==> config.mk <==
export PLATFORM = asap7
export DESIGN_NAME = axi4_lite_slave_flat
export DESIGN_NICKNAME = d
export VERILOG_FILES = /design/src/rtl/axi4_lite_pkg.sv /design/src/rtl/axi4_lite_if.sv /design/src/rtl/axi4_lite_regfile.sv /design/src/rtl/axi4_lite_slave.sv /design/src/flat_wrapper.sv
export SDC_FILE = /design/constraint.sdc
export NUM_CORES = 1
export LEC_CHECK = 0
export ABC_CLOCK_PERIOD_IN_PS = 795
export BUFFER_PORTS_ARGS = -buffer_cell BUFx2_ASAP7_75t_R
export CORE_UTILIZATION = 50
export CORNER = TC
export CTS_BUF_LIST = BUFx8_ASAP7_75t_R BUFx16f_ASAP7_75t_R
export CTS_CLUSTER_SIZE = 25
export DETAILED_ROUTE_END_ITERATION = 8
export PLACE_DENSITY = 0.7
export SLEW_MARGIN = 20
export SYNTH_ARGS = -nofsm -noshare
export SYNTH_HDL_FRONTEND = slang
export SYNTH_SLANG_ARGS = --single-unit
==> constraint.sdc <==
# times in ps, capacitances in fF
create_clock -name ACLK -period 795 [get_ports ACLK]
set_input_delay 119.25 -clock ACLK [delete_from_list [all_inputs] [get_ports ACLK]]
set_output_delay 119.25 -clock ACLK [all_outputs]
set_load 0.5 [all_outputs]
==> src/rtl/axi4_lite_pkg.sv <==
// axi4_lite_pkg: shared widths, response code and FSM state types for the AXI4-Lite slave.
// Contents: ADDR_W, DATA_W, RESP_OKAY, wr_state_t, rd_state_t.
package axi4_lite_pkg;
    localparam int ADDR_W = 4;
    localparam int DATA_W = 32;
    localparam logic [1:0] RESP_OKAY = 2'b00;
    typedef enum logic [1:0] {WR_IDLE, WR_HAVE_ADDR, WR_HAVE_DATA, WR_RESP} wr_state_t;
    typedef enum logic {RD_IDLE, RD_VALID} rd_state_t;
endpackage

==> src/rtl/axi4_lite_if.sv <==
// axi4_lite_if: AXI4-Lite bus bundle with master/slave modports.
// Signals: AW (AWADDR/AWVALID/AWREADY), W (WDATA/WVALID/WREADY, WSTRB when AXI4L_SLV_WSTRB_EN),
// B (BRESP/BVALID/BREADY), AR (ARADDR/ARVALID/ARREADY), R (RDATA/RRESP/RVALID/RREADY).
interface axi4_lite_if;
    import axi4_lite_pkg::*;
    logic [ADDR_W-1:0] AWADDR;
    logic              AWVALID;
    logic              AWREADY;
    logic [DATA_W-1:0] WDATA;
`ifdef AXI4L_SLV_WSTRB_EN
    logic [3:0]        WSTRB;
`endif
    logic              WVALID;
    logic              WREADY;
    logic [1:0]        BRESP;
    logic              BVALID;
    logic              BREADY;
    logic [ADDR_W-1:0] ARADDR;
    logic              ARVALID;
    logic              ARREADY;
    logic [DATA_W-1:0] RDATA;
    logic [1:0]        RRESP;
    logic              RVALID;
    logic              RREADY;
    modport slave (
`ifdef AXI4L_SLV_WSTRB_EN
        input WSTRB,
`endif
        input AWADDR, AWVALID, WDATA, WVALID, BREADY, ARADDR, ARVALID, RREADY,
        output AWREADY, WREADY, BRESP, BVALID, ARREADY, RDATA, RRESP, RVALID
    );
    modport master (
`ifdef AXI4L_SLV_WSTRB_EN
        output WSTRB,
`endif
        output AWADDR, AWVALID, WDATA, WVALID, BREADY, ARADDR, ARVALID, RREADY,
        input AWREADY, WREADY, BRESP, BVALID, ARREADY, RDATA, RRESP, RVALID
    );
endinterface

==> src/rtl/axi4_lite_regfile.sv <==
// axi4_lite_regfile: 4x32 register array, one byte-enabled write port, one async read port.
// Ports: clk, rst (async, active-high), we/waddr/wdata/wbe write port, raddr/rdata read port.
module axi4_lite_regfile
    import axi4_lite_pkg::*;
#(
    parameter logic [DATA_W-1:0] RST_VAL = '0
) (
    input  logic              clk,
    input  logic              rst,
    input  logic              we,
    input  logic [1:0]        waddr,
    input  logic [DATA_W-1:0] wdata,
    input  logic [3:0]        wbe,
    input  logic [1:0]        raddr,
    output logic [DATA_W-1:0] rdata
);
    logic [DATA_W-1:0] regs [4];
    always_ff @(posedge clk or posedge rst) begin
        if (rst) begin
            for (int i = 0; i < 4; i++) regs[i] <= RST_VAL;
        end else if (we) begin
            for (int b = 0; b < 4; b++) if (wbe[b]) regs[waddr][8*b +: 8] <= wdata[8*b +: 8];
        end
    end
    assign rdata = regs[raddr];
endmodule

==> src/rtl/axi4_lite_slave.sv <==
// axi4_lite_slave: AXI4-Lite slave with four 32-bit registers, independent AW/W capture.
// Ports: ACLK, ARESET (async, active-high), bus (axi4_lite_if.slave).
// Option: AXI4L_SLV_WSTRB_EN adds byte strobes; otherwise every write covers all 32 bits.
module axi4_lite_slave
    import axi4_lite_pkg::*;
#(
    parameter logic [31:0] REG_RST_VAL = 32'h0000_0000
) (
    input logic       ACLK,
    input logic       ARESET,
    axi4_lite_if.slave bus
);
    wr_state_t         wr_state;
    rd_state_t         rd_state;
    logic [ADDR_W-1:0] addr_q, wr_addr;
    logic [DATA_W-1:0] data_q, wr_data, rd_word, rdata_q;
    logic [3:0]        strb_q, w_strb, wr_be;
    logic              aw_hs, w_hs, ar_hs, we;
`ifdef AXI4L_SLV_WSTRB_EN
    assign w_strb = bus.WSTRB;
`else
    assign w_strb = 4'hF;
`endif
    // Readiness is gated by reset so nothing is offered while ARESET is high.
    assign bus.AWREADY = !ARESET && (wr_state == WR_IDLE || wr_state == WR_HAVE_DATA);
    assign bus.WREADY  = !ARESET && (wr_state == WR_IDLE || wr_state == WR_HAVE_ADDR);
    assign bus.ARREADY = !ARESET && rd_state == RD_IDLE;
    assign bus.BVALID  = wr_state == WR_RESP;
    assign bus.BRESP   = RESP_OKAY;
    assign bus.RVALID  = rd_state == RD_VALID;
    assign bus.RRESP   = RESP_OKAY;
    assign bus.RDATA   = rdata_q;
    assign aw_hs = bus.AWVALID && bus.AWREADY;
    assign w_hs  = bus.WVALID && bus.WREADY;
    assign ar_hs = bus.ARVALID && bus.ARREADY;
    // The write commits at the edge where the second half arrives; each half comes
    // either from this cycle's handshake or from the latched copy.
    assign we      = (aw_hs || wr_state == WR_HAVE_ADDR) && (w_hs || wr_state == WR_HAVE_DATA);
    assign wr_addr = aw_hs ? bus.AWADDR : addr_q;
    assign wr_data = w_hs ? bus.WDATA : data_q;
    assign wr_be   = w_hs ? w_strb : strb_q;
    axi4_lite_regfile #(.RST_VAL(REG_RST_VAL)) u_regfile (
        .clk(ACLK), .rst(ARESET), .we(we), .waddr(wr_addr[3:2]), .wdata(wr_data),
        .wbe(wr_be), .raddr(bus.ARADDR[3:2]), .rdata(rd_word)
    );
    always_ff @(posedge ACLK or posedge ARESET) begin
        if (ARESET) begin
            wr_state <= WR_IDLE;
            addr_q   <= '0;
            data_q   <= '0;
            strb_q   <= '0;
        end else begin
            if (aw_hs) addr_q <= bus.AWADDR;
            if (w_hs) begin
                data_q <= bus.WDATA;
                strb_q <= w_strb;
            end
            wr_state <= we ? WR_RESP :
                        aw_hs ? WR_HAVE_ADDR :
                        w_hs ? WR_HAVE_DATA :
                        (wr_state == WR_RESP && bus.BREADY) ? WR_IDLE : wr_state;
        end
    end
    // rd_word is the pre-edge register value, so a same-edge write is not visible here.
    always_ff @(posedge ACLK or posedge ARESET) begin
        if (ARESET) begin
            rd_state <= RD_IDLE;
            rdata_q  <= '0;
        end else if (ar_hs) begin
            rd_state <= RD_VALID;
            rdata_q  <= rd_word;
        end else if (rd_state == RD_VALID && bus.RREADY) begin
            rd_state <= RD_IDLE;
        end
    end
endmodule

==> src/flat_wrapper.sv <==
// flat-port wrapper written by rule: the top's interface ports become plain ports
module axi4_lite_slave_flat import axi4_lite_pkg::*;
#(
    parameter logic [31:0] REG_RST_VAL = 32'h0000_0000
)
  (ACLK, ARESET, bus_AWADDR, bus_AWVALID, bus_WDATA, bus_WVALID, bus_BREADY, bus_ARADDR, bus_ARVALID, bus_RREADY, bus_AWREADY, bus_WREADY, bus_BRESP, bus_BVALID, bus_ARREADY, bus_RDATA, bus_RRESP, bus_RVALID);
  axi4_lite_if bus_i ();
  input logic ACLK;
  input logic ARESET;
  input wire logic [$bits(bus_i.AWADDR)-1:0] bus_AWADDR;
  input wire logic [$bits(bus_i.AWVALID)-1:0] bus_AWVALID;
  input wire logic [$bits(bus_i.WDATA)-1:0] bus_WDATA;
  input wire logic [$bits(bus_i.WVALID)-1:0] bus_WVALID;
  input wire logic [$bits(bus_i.BREADY)-1:0] bus_BREADY;
  input wire logic [$bits(bus_i.ARADDR)-1:0] bus_ARADDR;
  input wire logic [$bits(bus_i.ARVALID)-1:0] bus_ARVALID;
  input wire logic [$bits(bus_i.RREADY)-1:0] bus_RREADY;
  output wire logic [$bits(bus_i.AWREADY)-1:0] bus_AWREADY;
  output wire logic [$bits(bus_i.WREADY)-1:0] bus_WREADY;
  output wire logic [$bits(bus_i.BRESP)-1:0] bus_BRESP;
  output wire logic [$bits(bus_i.BVALID)-1:0] bus_BVALID;
  output wire logic [$bits(bus_i.ARREADY)-1:0] bus_ARREADY;
  output wire logic [$bits(bus_i.RDATA)-1:0] bus_RDATA;
  output wire logic [$bits(bus_i.RRESP)-1:0] bus_RRESP;
  output wire logic [$bits(bus_i.RVALID)-1:0] bus_RVALID;
  assign bus_i.AWADDR = bus_AWADDR;
  assign bus_i.AWVALID = bus_AWVALID;
  assign bus_i.WDATA = bus_WDATA;
  assign bus_i.WVALID = bus_WVALID;
  assign bus_i.BREADY = bus_BREADY;
  assign bus_i.ARADDR = bus_ARADDR;
  assign bus_i.ARVALID = bus_ARVALID;
  assign bus_i.RREADY = bus_RREADY;
  assign bus_AWREADY = bus_i.AWREADY;
  assign bus_WREADY = bus_i.WREADY;
  assign bus_BRESP = bus_i.BRESP;
  assign bus_BVALID = bus_i.BVALID;
  assign bus_ARREADY = bus_i.ARREADY;
  assign bus_RDATA = bus_i.RDATA;
  assign bus_RRESP = bus_i.RRESP;
  assign bus_RVALID = bus_i.RVALID;
  axi4_lite_slave #(.REG_RST_VAL(REG_RST_VAL)) u_core (.ACLK(ACLK), .ARESET(ARESET), .bus(bus_i));
endmodule
==> asap7_excerpts/config.mk <==
# Some lines of asap7/config.mk
# A value set with ?= is a default, which the design's own settings replace.
export DONT_USE_CELLS          = *x1p*_ASAP7* *xp*_ASAP7*
export DONT_USE_CELLS          += SDF* ICG*
export IO_PLACER_H             ?= M4
export IO_PLACER_V             ?= M5
export MIN_ROUTING_LAYER       ?= M2
export MIN_CLK_ROUTING_LAYER   ?= M4
export MAX_ROUTING_LAYER       ?= M7
==> asap7_excerpts/tech.lef <==
# Some lines of asap7/lef/asap7_tech_1x_201209.lef
LAYER M2
  TYPE ROUTING ;
  DIRECTION HORIZONTAL ;
  WIDTH 0.018 ;
  PITCH 0.045 0.036 ;
END M2
LAYER M3
  TYPE ROUTING ;
  DIRECTION VERTICAL ;
  PITCH 0.036 ;
  WIDTH 0.018 ;
END M3
LAYER M4
  TYPE ROUTING ;
  DIRECTION HORIZONTAL ;
  PITCH 0.048 ;
  WIDTH 0.024 ;
END M4
LAYER M5
  TYPE ROUTING ;
  DIRECTION VERTICAL ;
  PITCH 0.048 ;
  WIDTH 0.024 ;
END M5
LAYER M6
  TYPE ROUTING ;
  DIRECTION HORIZONTAL ;
  PITCH 0.064 ;
  WIDTH 0.032 ;
END M6
LAYER M7
  TYPE ROUTING ;
  DIRECTION VERTICAL ;
  PITCH 0.064 ;
  WIDTH 0.032 ;
  TYPE ROUTING ;
  DIRECTION VERTICAL ;
END M7
# Some lines of asap7/lef/asap7sc7p5t_28_R_1x_220121a.lef
SITE asap7sc7p5t
  CLASS CORE ;
  SIZE 0.054 BY 0.270 ;
END asap7sc7p5t
==> asap7_excerpts/setRC.tcl <==
# Some lines of asap7/setRC.tcl
# Resistance in kohm and capacitance in fF, per um of wire. Final timing uses extracted values instead.
set_layer_rc -layer M2 -resistance 4.62311E-02 -capacitance 1.84542E-01
set_layer_rc -layer M3 -resistance 3.63251E-02 -capacitance 1.53955E-01
set_layer_rc -layer M4 -resistance 2.03083E-02 -capacitance 1.89434E-01
set_layer_rc -layer M5 -resistance 1.93005E-02 -capacitance 1.71593E-01
set_layer_rc -layer M6 -resistance 1.18619E-02 -capacitance 1.76146E-01
set_layer_rc -layer M7 -resistance 1.25311E-02 -capacitance 1.47030E-01
set_wire_rc -signal -resistance 3.23151E-02 -capacitance 1.73323E-01
set_wire_rc -clock -resistance 5.13971E-02 -capacitance 1.44549E-01
==> asap7_excerpts/cells.lib <==
/* Excerpt of the cell library that the flow read, with its values unchanged. Cells: for some kinds
   of gate, the type with the most instances after synthesis of run 1. Some cells of the worst setup
   path after layout of run 1 are included. Delay tables are given for some arcs of that path.
   Further tables are examples, with their first few index points only. All files have the units and
   conditions of the first. Everything else is left out. */
/* asap7/lib/NLDM/asap7sc7p5t_AO_RVT_TT_nldm_211120.lib.gz */
library (asap7sc7p5t_AO_RVT_TT_nldm_211120) {
  delay_model : table_lookup;
  capacitive_load_unit (1,ff);
  leakage_power_unit : "1pW";
  time_unit : "1ps";
  voltage_unit : "1V";
  input_threshold_pct_fall : 50;
  input_threshold_pct_rise : 50;
  nom_temperature : 25;
  nom_voltage : 0.7;
  output_threshold_pct_fall : 50;
  output_threshold_pct_rise : 50;
  slew_lower_threshold_pct_fall : 10;
  slew_lower_threshold_pct_rise : 10;
  slew_upper_threshold_pct_fall : 90;
  slew_upper_threshold_pct_rise : 90;
  operating_conditions (PVT_0P7V_25C) {
    process : 1;
    temperature : 25;
    voltage : 0.7;
  }
  cell (AOI21x1_ASAP7_75t_R) {
    area : 0.11664;
    leakage_power () {
      value : 126.959;
    }
    pin (Y) {
      direction : output;
      function : "(!A1 * !B) + (!A2 * !B)";
    }
    pin (A1) {
      direction : input;
      capacitance : 1.11252;
      rise_capacitance : 1.09883;
      fall_capacitance : 1.11252;
    }
    pin (A2) {
      direction : input;
      capacitance : 0.963289;
      rise_capacitance : 0.963289;
      fall_capacitance : 0.962465;
    }
    pin (B) {
      direction : input;
      capacitance : 1.13437;
      rise_capacitance : 1.13437;
      fall_capacitance : 1.1324;
    }
  }
}
/* asap7/lib/NLDM/asap7sc7p5t_INVBUF_RVT_TT_nldm_220122.lib.gz */
library (asap7sc7p5t_INVBUF_RVT_TT_nldm_211120) {
  lu_table_template (delay_template_7x7_x1) {
    variable_1 : input_net_transition;
    variable_2 : total_output_net_capacitance;
  }
  cell (INVx1_ASAP7_75t_R) {
    area : 0.04374;
    leakage_power () {
      value : 51.1588;
    }
    pin (Y) {
      direction : output;
      function : "!A";
    }
    pin (A) {
      direction : input;
      capacitance : 0.619928;
      rise_capacitance : 0.619928;
      fall_capacitance : 0.619647;
    }
  }
  cell (INVx2_ASAP7_75t_R) {
    area : 0.05832;
    pin (Y) {
      direction : output;
      function : "!A";
      timing () {
        related_pin : "A";
        timing_sense : negative_unate;
        timing_type : combinational;
        cell_fall (delay_template_7x7_x1) {
          index_1 ("5, 10, 20, 40, 80, 160, 320");
          index_2 ("1.44, 2.88, 5.76, 11.52, 23.04, 46.08, 92.16");
          values ( \
            "5.72438, 8.12161, 12.8499, 22.1735, 40.862, 78.2716, 153.012", \
            "7.30973, 9.83937, 14.5092, 23.8839, 42.5137, 79.938, 154.639", \
            "9.59509, 12.9774, 18.1067, 27.4291, 46.1422, 83.5147, 158.124", \
            "12.5998, 17.2747, 24.2315, 34.7631, 53.3924, 90.5851, 165.239", \
            "16.4394, 22.9061, 32.6405, 46.77, 67.9027, 104.956, 179.416", \
            "21.1929, 30.1373, 43.4081, 62.7872, 91.71, 134.283, 208.809", \
            "26.7563, 38.9331, 57.5861, 84.5454, 124.127, 182.486, 267.653" \
          );
        }
      }
    }
    pin (A) {
      direction : input;
      capacitance : 1.19281;
      rise_capacitance : 1.19281;
      fall_capacitance : 1.19161;
    }
  }
}
/* asap7/lib/NLDM/asap7sc7p5t_SEQ_RVT_TT_nldm_220123.lib */
library (asap7sc7p5t_SEQ_RVT_TT_nldm_220123) {
  power_lut_template (passive_power_template_7x1) {
    variable_1 : input_transition_time;
  }
  cell (DFFASRHQNx1_ASAP7_75t_R) {
    area : 0.37908;
    leakage_power () {
      value : 288.555;
    }
    pin (QN) {
      direction : output;
      function : "IQN";
    }
    pin (CLK) {
      direction : input;
      capacitance : 0.462899;
      rise_capacitance : 0.462899;
      fall_capacitance : 0.461096;
      internal_power () {
        when : "(!D * !RESETN * !SETN * !QN)";
        rise_power (passive_power_template_7x1) {
          index_1 ("5, 10, 20");
          values ( \
            "0.267014, 0.264108, 0.259228" \
          );
        }
      }
    }
    pin (D) {
      direction : input;
      capacitance : 0.561679;
      rise_capacitance : 0.561679;
      fall_capacitance : 0.558755;
    }
    pin (RESETN) {
      direction : input;
      capacitance : 0.73979;
      rise_capacitance : 0.73979;
      fall_capacitance : 0.737324;
    }
    pin (SETN) {
      direction : input;
      capacitance : 1.07945;
      rise_capacitance : 1.07724;
      fall_capacitance : 1.07945;
    }
    ff (IQN,IQNN) {
      clear : "!SETN";
      clocked_on : "CLK";
      next_state : "!D";
      preset : "!RESETN";
    }
  }
}
/* asap7/lib/NLDM/asap7sc7p5t_SIMPLE_RVT_TT_nldm_211120.lib.gz */
library (asap7sc7p5t_SIMPLE_RVT_TT_nldm_211120) {
  lu_table_template (delay_template_7x7_x1) {
    variable_1 : input_net_transition;
    variable_2 : total_output_net_capacitance;
  }
  cell (NAND2x2_ASAP7_75t_R) {
    area : 0.1458;
    pin (Y) {
      direction : output;
      function : "(!A) + (!B)";
      timing () {
        related_pin : "B";
        timing_sense : negative_unate;
        timing_type : combinational;
        cell_rise (delay_template_7x7_x1) {
          index_1 ("5, 10, 20, 40, 80, 160, 320");
          index_2 ("1.44, 2.88, 5.76, 11.52, 23.04, 46.08, 92.16");
          values ( \
            "8.55846, 11.6375, 17.5814, 29.141, 52.0179, 97.6616, 188.907", \
            "10.295, 13.3457, 19.2224, 30.8196, 53.7091, 99.3381, 190.594", \
            "13.4508, 16.9193, 22.8014, 34.3481, 57.3793, 103.087, 194.19", \
            "17.9853, 22.6464, 30.0821, 42.0118, 64.8345, 110.384, 201.503", \
            "24.4276, 30.8978, 40.9095, 56.0028, 79.8764, 125.16, 216.191", \
            "33.6499, 42.5444, 56.2274, 77.4247, 108.551, 155.981, 247.081", \
            "47.8284, 59.1631, 78.1231, 107.036, 149.713, 212.42, 307.624" \
          );
        }
      }
    }
    pin (A) {
      direction : input;
      capacitance : 1.92205;
      rise_capacitance : 1.92205;
      fall_capacitance : 1.84754;
    }
    pin (B) {
      direction : input;
      capacitance : 2.03952;
      rise_capacitance : 2.03814;
      fall_capacitance : 2.03952;
    }
  }
}
==> Word level (Yosys, flattened, before mapping) <==
Index checks and enable logic that the tools add are counted.
{ "totals": {"elab_cells": 69, "input_bits": 47, "output_inout_bits": 41, "register_bits": 203} }
{ "classes": {"n_eq_ne": 3, "n_reduce_logical": 18, "bitwise": 3, "mux": 31, "order_cmp": 3} }
{ "ops": {"columns": ["operator", "count"], "rows": [
  ["2-to-1 mux 128 bit", 7],
  ["bitwise mux 128 bit", 4],
  ["demux 32 bit (select 2 bit)", 4],
  ["2-to-1 mux 32 bit", 4],
  ["binary-select mux 32 bit (select 2 bit)", 1],
  ["2-to-1 mux 24 bit", 1],
  ["2-to-1 mux 16 bit", 1],
  ["logical AND 1 bit", 10],
  ["2-to-1 mux 2 bit", 4],
  ["2-to-1 mux 4 bit", 2],
  ["2-to-1 mux 8 bit", 1],
  [">= comparator 3 bit, second input constant", 2],
  ["inverter 2 -> 3 bit", 2],
  ["equality test 2 bit, second input constant", 2],
  ["logical OR 1 bit", 4],
  ["nonzero test 4 bit", 1],
  ["< comparator 3 x 1 -> 1 bit, second input constant", 1],
  ["equality test 2 x 1 -> 1 bit, second input constant", 1],
  ["zero test 2 bit", 1],
  ["2-to-1 mux 1 bit", 2],
  ["nonzero test 2 bit", 1],
  ["zero test 1 bit", 1],
  ["inverter 1 bit", 1]
]} }

==> Logic depth before layout (Yosys ltp) <==
Gate-level depths: netlist of run 1.
{ "depth": {"word_depth": 21, "depth_mapped": 8, "ltp_nobuf": 5} }

==> By module <==
A second synthesis of run 1 with hierarchy kept.
{ "unflattened": {"cells_unflattened": 1111, "area_unflattened_um2": 154.373} }
{ "by_module_without_submodules": {"columns": ["mod", "cells_per_inst", "area_per_inst_um2", "seq_area_each_um2", "instances"], "rows": [
  ["axi4_lite_regfile", 746, 102.658, 48.522, 1],
  ["axi4_lite_slave", 365, 51.715, 27.673, 1]
]} }

==> Least setup slack after synthesis of run 1 <==
Ideal clock, no wire load.
{ "synth_path": {"kind": "input port to output port", "start": "input port ARESET", "end": "output port bus_AWREADY", "t_arrival_ps": 382.8, "path_stages": 4, "path_slack_ps": 293.0, "t_required_ps": 675.8, "path_buffers": 2, "path_cell_list": "INVx2 > BUFx3 > BUFx4f > AND2x2"} }
{ "synth_via": {"elab_chain_cells": 2} }
{ "synth_rtl": {"columns": ["element", "line", "rtl"], "rows": [
  ["start, declared", "flat_wrapper.sv:9", "input logic ARESET;"],
  ["zero test 1 bit", "axi4_lite_slave.sv:25", "assign bus.AWREADY = !ARESET && (wr_state == WR_IDLE || wr_state == WR_HAVE_DATA);"],
  ["logical AND 1 bit", "axi4_lite_slave.sv:25", null],
  ["end, declared", "flat_wrapper.sv:18", "output wire logic [$bits(bus_i.AWREADY)-1:0] bus_AWREADY;"]
]} }
No other way between the ends.

==> Worst setup path in the final report of run 1 <==
{ "layout_path": {"start": "input port bus_WVALID", "end": "register u_core.u_regfile.regs[68] (netlist name)"} }
{ "layout_via": {"elab_chain_cells": 13, "word_cells_on_any_way": 16, "classes_between": "mux: 13; reduce/logical: 3"} }
{ "layout_rtl": {"columns": ["element", "line", "rtl"], "rows": [
  ["start, declared", "flat_wrapper.sv:13", "input wire logic [$bits(bus_i.WVALID)-1:0] bus_WVALID;"],
  ["logical AND 1 bit *", "axi4_lite_slave.sv:34", "assign w_hs = bus.WVALID && bus.WREADY;"],
  ["2-to-1 mux 32 bit", "axi4_lite_slave.sv:40", "assign wr_data = w_hs ? bus.WDATA : data_q;"],
  ["bitwise mux 128 bit", "axi4_lite_regfile.sv:22", "for (int b = 0; b < 4; b++) if (wbe[b]) regs[waddr][8*b +: 8] <= wdata[8*b +: 8];"],
  ["2-to-1 mux 128 bit", "axi4_lite_regfile.sv:22", null],
  ["2-to-1 mux 128 bit", "axi4_lite_regfile.sv:21", "end else if (we) begin"],
  ["bitwise mux 128 bit", "axi4_lite_regfile.sv:22", null],
  ["2-to-1 mux 128 bit", "axi4_lite_regfile.sv:22", null],
  ["2-to-1 mux 128 bit", "axi4_lite_regfile.sv:21", null],
  ["bitwise mux 128 bit", "axi4_lite_regfile.sv:22", null],
  ["2-to-1 mux 128 bit", "axi4_lite_regfile.sv:22", null],
  ["2-to-1 mux 128 bit", "axi4_lite_regfile.sv:21", null],
  ["bitwise mux 128 bit", "axi4_lite_regfile.sv:22", null],
  ["2-to-1 mux 128 bit", "axi4_lite_regfile.sv:22", null],
  ["end, declared", "axi4_lite_regfile.sv:17", "logic [DATA_W-1:0] regs [4];"]
]} }
Every way passes the cells marked *; elsewhere a longest branch is shown, timed or not. The select of a mux whose other input is x is not followed.
A chain may end at the register's enable or synchronous reset.

==> Use of the excerpt's cells after synthesis of run 1 <==
{ "synth_cells_by_type": {"columns": ["cell", "count", "area_um2"], "rows": [
  ["DFFASRHQNx1", 201, 76.195],
  ["INVx1", 166, 7.261],
  ["AOI21x1", 160, 18.662],
  ["NAND2x2", 4, 0.583],
  ["INVx2", 3, 0.175],
  ["types not in the excerpt (19)", 479, 45.971],
  ["total", 1013, 148.847]
]} }

==> Cell delays on the worst setup path of the routed design of run 1 <==
With extracted wires. A load is pins plus wire; the timer also models wire resistance, so a delay can differ from the table's value at that load.
{ "layout_launch": {"kind": "input port to flip-flop", "port_arrival_ps": 119.2} }
{ "layout_path_arcs": {"columns": ["cell", "pins", "edge_in_out", "input_wire_delay_ps", "input_slew_ps", "load_cap_fF", "cell_delay_ps", "out_arrival_ps"], "rows": [
  ["BUFx2", "A->Y", "rise->rise", 0.0, 0.1, 32.45, 74.0, 193.3],
  ["INVx2", "A->Y", "rise->fall", 4.1, 157.4, 1.69, 22.5, 219.9],
  ["OR3x1", "C->Y", "fall->fall", 0.1, 30.1, 25.01, 112.3, 332.3],
  ["NAND2x2", "B->Y", "fall->rise", 7.7, 188.3, 27.40, 120.3, 460.4],
  ["NAND2x1", "B->Y", "rise->fall", 13.2, 170.4, 9.80, 75.5, 549.1],
  ["AOI21x1", "A2->Y", "fall->rise", 1.2, 104.1, 0.77, 25.2, 575.4]
]} }
{ "layout_capture": {"t_arrival_ps": 575.5, "t_required_ps": 851.7, "path_slack_ps": 276.1} }

==> impl.org, run 1 <==
** Outcome
- The run finished with clean final reports.

** Drt
- After detailed routing, the number of remaining DRC violations is 0.
- After detailed routing, the average wire length per cell comes to 2.05 microns.
- In the detailed route, the total length drawn on M4 is approximately 320 microns.
- Total routed wire length on the M2 layer :: about 1100 microns
- Detailed routing placed a total of 1420 microns of wire on M3.
- The first detailed-routing pass took 4 iterations.
- The detailed router placed 9834 vias in this run.
- The detail route stage leaves a number of antenna-violating nets equal to 0.
- Detailed-route vias per instance :: 7.05
- Summed over all layers, the routed wires come to ~2900 microns.
- After the first detailed-routing iteration, the DRC count stood at approximately 300.

** Worst setup path
- The worst setup path is launched from an input port.
- Worst Path Max Fanout :: 40
- Crit. End Element :: flop
- Critical Path AT :: around 580 ps
- Worst flop-to-flop path endpoint :: u_core.u_regfile.regs[68]$_DFFE_PP0P_
- Reg-to-reg setup timing slack :: about 340 ps
- The worst setup path is of the input port to flop kind.
- Worst EP required :: ~850 ps
- Logic depth of the worst register-to-register path :: 5
- The worst register-to-register path begins at u_core.wr_state[1]$_DFFE_PP0P_.

** Logic synthesis
- Fraction of synthesized cell area in xor and xnor cells :: 0
- Averaged over all synthesized cells, the footprint is 0.147 sq um.
- The mapped netlist covers about 150 sq um.
- In this run, synthesis produced a sequential element count of 201.
- The biggest area contributor in the post-synthesis netlist is DFFASRHQNx1.
- Distinct cell type count after synthesis :: 24
- Of the post-synthesis cell area, the dominant cell type holds 0.512.
- The post-synthesis compound-gate area fraction is 0.249.
- Synthesis warning total :: 1
- By area the synthesized netlist is led by DFFASRHQNx1 51%, AOI21x1 13%, OA211x2 7.8%.
- Share of the yosys chip area belonging to registers :: 0.512
- Of the total synthesized cell area, the portion taken by full adders, half adders and majority gates is 0.
- Simple-gate share of the synthesized area :: 0.141
- After synthesis, the largest family of logic cells by area is compound AO/OA/AOI/OAI gates.
- Post-Syn Instances :: around 1000

** Power and ir drop
- Net switching power figure :: 346 uW
- Power comes to about 1.1 mW.
- Logic gate share of total power :: 0.280
- Of the total power, the clock network draws 0.206.
- Of the total power, the share spent switching nets is 0.320.
- Internal power comes to 737 uW.
- Sequential Power Share :: 0.513
- P per Cell Area :: 6500 nW/um^2
- For this design the static power due to leakage is 116 nW.
- IR analysis of the VDD net gives a maximum drop of 2190 uV.

** Cells and area
- The sequential cells in the finished layout cover a total of 76.2 sq um.
- Count of inserted antenna diode cells :: 0
- Final layout net count :: ~1300
- Area Growth Syn to Fin :: 12.0%
- Non-filler instance count after layout :: 1395
- Of the cells placed in the final design, the portion with a size suffix greater than 1 is 0.206.
- Once layout is complete, the utilization of the core stands at 0.569.
- Finished Cell Area :: 167 sq um
- Leaving out fill and tap cells, the most frequent cells in the layout are 201 x DFFASRHQNx1, 201 x TIEHIx1, 178 x INVx1.
- FILL cells :: 1615
- Summing all multi-input logic gate instances after layout gives 58.1 sq um.

** Clock tree
- TritonCTS buffer count :: 25
- The clock passes through at most 3 buffers.
- Clock latency at the later pin of the worst-skew pair :: 80 ps
- Counting every sink on the clock net gives 201.
- CTS tree :: done
- Clk pin slew, worst setup/hold paths :: 14 ps
- CTS built an H-tree with a depth of 1.
- In this run, post-CTS repair resized a total of 0 instances.
- Post-CTS setup-driven buffer insertion count :: 0
- Clock tree synthesis selected as its root buffer the cell BUFx8.
- Cts-stage hold buffer count :: 0

** Hold path
- The worst hold path terminates at u_core.bus.RVALID$_DFFE_PP0P_.
- The min-delay analysis places its worst path in the category input port to flop.
- Worst hold path cell count :: 2
- Hold path startpoint :: bus_RREADY

** Placement
- Pre-CTS WS :: 208 ps
- After detailed placement, the total cell area comes to 161 sq um.
- Detailed placer's ending HPWL :: 1800 microns
- PortBufs :: 79
- Placed insts :: 1354
- Final estimated routing congestion in global placement :: 0.544

** Timing
- Unrepaired setup endpoints after global routing :: no
- Setup total negative slack on the finished layout was measured at 0 ps.
- Final setup fails :: 0
- The worst path meets setup with 276 ps of slack.
- The max-slew violation total from the final report was 0.
- Number of hold violations in the final report :: 0
- Dividing the final minimum period by the clock period gives 0.653.
- Worst clock skew :: between 4 and 5 ps
- Hold Slack :: 48.2 ps
- Highest Clock Rate :: 1930 MHz
- Worst-margin pin slew :: around 240 ps
- Min Clock Period, post-route :: 519 ps
- Worst slew slack as a fraction of its limit :: 0.259

** Floorplanning
- During I/O placement, the number of pins put on the boundary was 88.
- The initialized floorplan defines 63 standard-cell rows.
- The total area inside the core boundary comes to slightly below 300 sq um.
- For this configuration, the core starts out at a cell density of 0.508.
- Die Area :: about 370 sq um
- From left edge to right edge, the die measures 19.3 microns.
- Vertical die dimension :: 19.3 microns

** Global routing
- In the global route stage, overall resource usage came out at 0.0956.
- Global route overflow :: 0
- Entering global routing, the biggest net connects between 90 and 100 pins.
- Wire length of the first global-routing pass :: approximately 4600 microns
- Vias in the first global route :: 9078

** Job
- Reported max-cap violation count :: 0
==> worst max-delay path: stages <==
cell     delay [ps]
BUFx2            74
INVx2            23
OR3x1           112
NAND2x2         120
NAND2x1          76
AOI21x1          25
==> kinds of logic (layout without fill, tap and decap cells) <==
logic type / count (synthesis) / after routing
AOI/OAI and AO/OA: 335 / 335
buffers and inverters: 247 / 300
and+or+nand+nor: 228 / 228
DFF: 201 / 201
other: 2 / 205
==> state kept, by name (all words and copies together) (netlist names) <==
name,cells
u_core.data_q,32
u_core.strb_q,4
u_core.addr_q,2
u_core.u_regfile.regs,128
u_core.wr_state,2
u_core.bus.RDATA,32
u_core.bus.RVALID,1
==> area by class of cell <==
cell class	instances	share of cell area
clock buffer	28	0.0294
clock inverter	13	0.00341
inverter	169	0.0450
multi-input combinational	563	0.348
sequential	201	0.457
tap	126	0.0220
tie	205	0.0538
timing repair buffer	90	0.0410
==> metal layers <==
layer | share of wire | global-route usage | up-vias
M6 | 0 | 0 | 0
M5 | 0.027 | 0.0194 | 0
M3 | 0.49 | 0.193 | 587
M4 | 0.11 | 0.0217 | 66
M1 | - | - | 3692
M7 | 0 | 0 | -
M2 | 0.37 | 0.235 | 5489
==> synthesized netlist by cell type <==
library cell / count
AND5x2: 1
NOR2x1: 4
NAND2x1: 48
INVx2: 3
AO21x1: 70
AND4x1: 34
BUFx3: 23
OAI21x1: 5
AOI22x1: 1
AND5x1: 2
OR3x1: 1
AND2x4: 2
AND3x1: 98
OA211x2: 99
TIEHIx1: 1
AND2x2: 34
INVx1: 166
AOI21x1: 160
BUFx2: 41
BUFx6f: 13
TIELOx1: 1
BUFx4f: 1
NAND2x2: 4
DFFASRHQNx1: 201
==> worst max-delay path by stage <==
stage | to | start | slack, ps
2_1_floorplan | bus_AWREADY | ARESET | 293
4_1_cts | u_core.u_regfile.regs[107]$_DFFE_PP0P_ | bus_WVALID | 294
3_5_place_dp | u_core.u_regfile.regs[109]$_DFFE_PP0P_ | bus_WVALID | 208
3_3_place_gp | u_core.u_regfile.regs[109]$_DFFE_PP0P_ | bus_WVALID | 204
5_1_grt | u_core.u_regfile.regs[68]$_DFFE_PP0P_ | bus_WVALID | 269
6_report | u_core.u_regfile.regs[68]$_DFFE_PP0P_ | bus_WVALID | 276
==> power groups by stage <==
stage          Combinational (mW)  Sequential (mW)  Clock [mW]
3_3_place_gp                0.300            0.562           0
2_1_floorplan               0.259            0.553           0
5_1_grt                     0.324            0.563       0.236
4_1_cts                     0.304            0.557       0.226
6_report                    0.304            0.556       0.224
3_5_place_dp                0.304            0.564           0
(Power assumes the default switching activity.)
==> run 2: changes to the inputs <==
--- a/config.mk
+++ b/config.mk
@@ -5,7 +5,7 @@
 export SDC_FILE = /design/constraint.sdc
 export NUM_CORES = 1
 export LEC_CHECK = 0
-export ABC_CLOCK_PERIOD_IN_PS = 795
+export ABC_CLOCK_PERIOD_IN_PS = 525
 export BUFFER_PORTS_ARGS = -buffer_cell BUFx2_ASAP7_75t_R
 export CORE_UTILIZATION = 50
 export CORNER = TC
==> constraint.sdc (replaced) <==
# times in ps, capacitances in fF
create_clock -name ACLK -period 525 [get_ports ACLK]
set_input_delay 78.75 -clock ACLK [delete_from_list [all_inputs] [get_ports ACLK]]
set_output_delay 78.75 -clock ACLK [all_outputs]
set_load 0.5 [all_outputs]
==> run 2 against run 1 <==
Effect of this change: global-route usage fell by 0.27 points; sequential share of layout area down 0.51 points; critical path type is now flop to flop; first-iteration DRC count shrank 13%; sequential power up 51%; clock power rose by 68%.
==> impl.org, run 2 (synthesized netlist as in run 1, its figures left out) <==
** Outcome
- The flow ran to the end, and the final reports show no timing, DRC or antenna violations.

** Drt
- The routed via count came to 9930 (+0.98%).
- The average via count per standard cell was 7.06 (+0.12%).
- The post-route DRC violation count was 0 (unchanged).
- Post-route ant nets :: 0 (unchanged)
- Number of design-rule violations left by the first detailed-router iteration :: 260 (-13%)
- The final routed wirelength across all metal layers came to 2810 microns (-1.9%).
- The final routed wire length divided by cell count was 2.00 microns (-2.7%).
- The total iterations of the first detailed-routing run came to 4 (unchanged).

** Timing
- Dividing the final minimum period by the clock period gives 0.862.
- Unrepaired setup endpoints after global routing :: no
- Number of pins with negative max-slew slack in the final report :: 0 (unchanged)
- Hold Slack :: 7.97 ps (-40.2 ps)
- Setup slack after layout :: 72.3 ps (-204 ps)
- For this run, the top clock speed supported by timing is 2210 MHz.
- Worst-margin pin slew :: 222 ps (-14.7 ps)
- Min Clock Period, post-route :: 453 ps
- The hold violation count in the final report came to 0 (unchanged).
- The sum of negative setup slack is 0 ps (unchanged).
- The worst clock skew was 4.76 ps (+0.361 ps).
- The final number of setup-violating endpoints was 0 (unchanged).
- Worst slew slack as a fraction of its limit :: 0.305 (+0.0460)

** Clock tree
- Depth of the CTS H-tree :: 1 (unchanged)
- The number of sinks on the clock net was 201 (unchanged).
- Post-CTS setup-driven buffer insertion count :: 0 (unchanged)
- The clock insertion delay at the later pin of the skew report is 81 ps (about the same).
- The number of gates resized after cts came to 0 (unchanged).
- Largest buffer count on any clock path :: 3 (unchanged)
- Cts-stage hold buffer count :: 0 (unchanged)
- TritonCTS built the clock tree.
- Root Buffer Master :: BUFx8
- Clk pin slew, worst setup/hold paths :: 15 ps (about the same)
- The number of buffers created by CTS is 24 (-4.0%).

** Worst setup path
- Category of the worst setup path launch point :: flop
- In this design, the largest share of critical-path delay is due to simple AND/OR/NAND/NOR gates.
- Setup Crit Path Kind :: flop to flop
- Worst Path Max Fanout :: 37 (-7.5%)
- Critical Path AT :: 510 ps (-65 ps)
- Count of buffer and inverter cells on the critical path :: 1 (-1)
- Logic depth of the worst register-to-register path :: 5 (unchanged)
- The worst setup path is captured at a flop.
- In this run the critical register-to-register path is captured at u_core.u_regfile.regs[106]$_DFFE_PP0P_.
- Launching point of the worst reg2reg path :: u_core.wr_state[1]$_DFFE_PP0P_
- Worst EP required :: 582 ps (-269 ps)
- Slowest library cell on the worst path :: NAND2x2
- Longest individual stage delay on the worst path :: 119 ps (-2 ps)
- Launch point of the worst path :: u_core.wr_state[1]$_DFFE_PP0P_
- Worst-path cell chain :: INVx2, OR3x1, NAND2x2, NAND2x1, AOI21x1
- Reg-to-reg setup timing slack :: 72 ps (-272 ps)

** Cells and area
- Register name with the most flops :: u_core.u_regfile.regs
- The fill cell instance count of the final layout is 1601 (-0.87%).
- The total non-filler cell area in the finished layout was 169 sq um (+1.1%).
- The number of flip-flops in the largest register came to 128 (unchanged).
- Final layout net count :: 1311 (+0.69%)
- Highest-count cells in the layout ignoring fill and taps :: 201 x DFFASRHQNx1, 201 x TIEHIx1, 170 x INVx1
- Area Growth Syn to Fin :: 13.3%
- The share of layout cells above drive strength 1 came to 0.220 (+0.0137).
- The total inserted antenna cells was 0 (unchanged).
- Sequential standard cell area :: 76.2 sq um (unchanged)
- Area occupied by multi-input gates :: 58.1 sq um (unchanged)

** Power and ir drop
- Logic gate share of total power :: 0.274 (-0.006)
- P per Cell Area :: 9960 nW/um^2 (+53%)
- The switching share of power was 0.316 (-0.00423).
- Peak ir drop on the vdd network :: 3030 uV (+38%)
- Net switching power figure :: 530 uW (+53%)
- Sequential Power Share :: 0.501 (-0.012)
- The standby leakage power was 119 nW (+2.6%).
- Internal power of the cells :: 1.15 mW (+56%)
- Clock network fraction of design power :: 0.225 (+0.019)

** Floorplanning
- Die Area :: 371 sq um (unchanged)
- The I/O pin count came to 88 (unchanged).
- The overall die width came to 19.3 microns (unchanged).
- The row count was 63 (unchanged).
- The placeable core area came to 293 sq um (unchanged).
- Initial standard-cell utilization of the core :: 0.508 (unchanged)
- The height of the die was 19.3 microns (unchanged).

** Hold path
- The hold path depth came to 2 (unchanged).
- Hold path startpoint :: bus_RREADY
- The path with the worst hold slack has its endpoint at u_core.bus.RVALID$_DFFE_PP0P_.
- The min-delay analysis places its worst path in the category input port to flop.

** Global routing
- The remaining global-route overflow came to 0 (unchanged).
- The total global-route track usage came to 0.0929 (-0.00272).
- The number of global-route vias before repair is 8955 (-1.4%).
- Wire length of the first global-routing pass :: 4520 microns (-2.2%)
- Maximum number of pins on one net before global-route repair :: 97 (+5.4%)

** Placement
- The total cell area at the placement stage is 162 sq um (+0.64%).
- Final estimated routing congestion in global placement :: 0.549 (+0.92%)
- PortBufs :: 79 (unchanged)
- Pre-CTS WS :: 21.7 ps (-186 ps)
- The final HPWL from detailed placement came to 1840 microns (+1.9%).

** Job
- Reported max-cap violation count :: 0 (unchanged)
-- run 2: layer usage --
layer	vias to the layer above	wire length [microns]	GRT usage
M1	3713	-	-
M2	5565	1040	0.225
M3	581	1410	0.192
M4	71	286	0.0195
M5	0	72	0.0182
M6	0	0	0
M7	-	0	0
-- run 2: power groups by stage --
stage	logic (mW)	registers, mW	clock network (mW)
floorplan	0.393	0.838	0
global placement	0.454	0.851	0
detailed placement	0.462	0.854	0
CTS	0.463	0.843	0.381
global route	0.491	0.853	0.396
finish	0.461	0.842	0.377
-- run 2: how the worst max path moves through the flow --
stage	end	slack (ps)	depth (start not counted)
floorplan	u_core.bus.RVALID$_DFFE_PP0P_	86	7
global placement	u_core.u_regfile.regs[46]$_DFFE_PP0P_	25	6
detailed placement	u_core.u_regfile.regs[52]$_DFFE_PP0P_	22	6
CTS	u_core.u_regfile.regs[49]$_DFFE_PP0P_	85	5
global route	u_core.u_regfile.regs[106]$_DFFE_PP0P_	65	5
finish	u_core.u_regfile.regs[106]$_DFFE_PP0P_	72	5
-- run 2: area by class of cell --
| type | count | area share |
|---|---|---|
| multi-input combinational | 563 | 0.345 |
| tie | 205 | 0.0532 |
| timing repair buffer | 100 | 0.0468 |
| clock inverter | 10 | 0.00328 |
| sequential | 201 | 0.452 |
| tap | 126 | 0.0218 |
| clock buffer | 33 | 0.0342 |
| inverter | 169 | 0.0444 |
-- run 2: stage by stage --
stage          std cells  total power, mW   util
5_1_grt             1407             1.74  0.576
4_1_cts             1407             1.69  0.576
3_5_place_dp        1364             1.32  0.554
2_1_floorplan       1216             1.23      -
3_3_place_gp        1362             1.31  0.553
6_report            1407             1.68  0.576
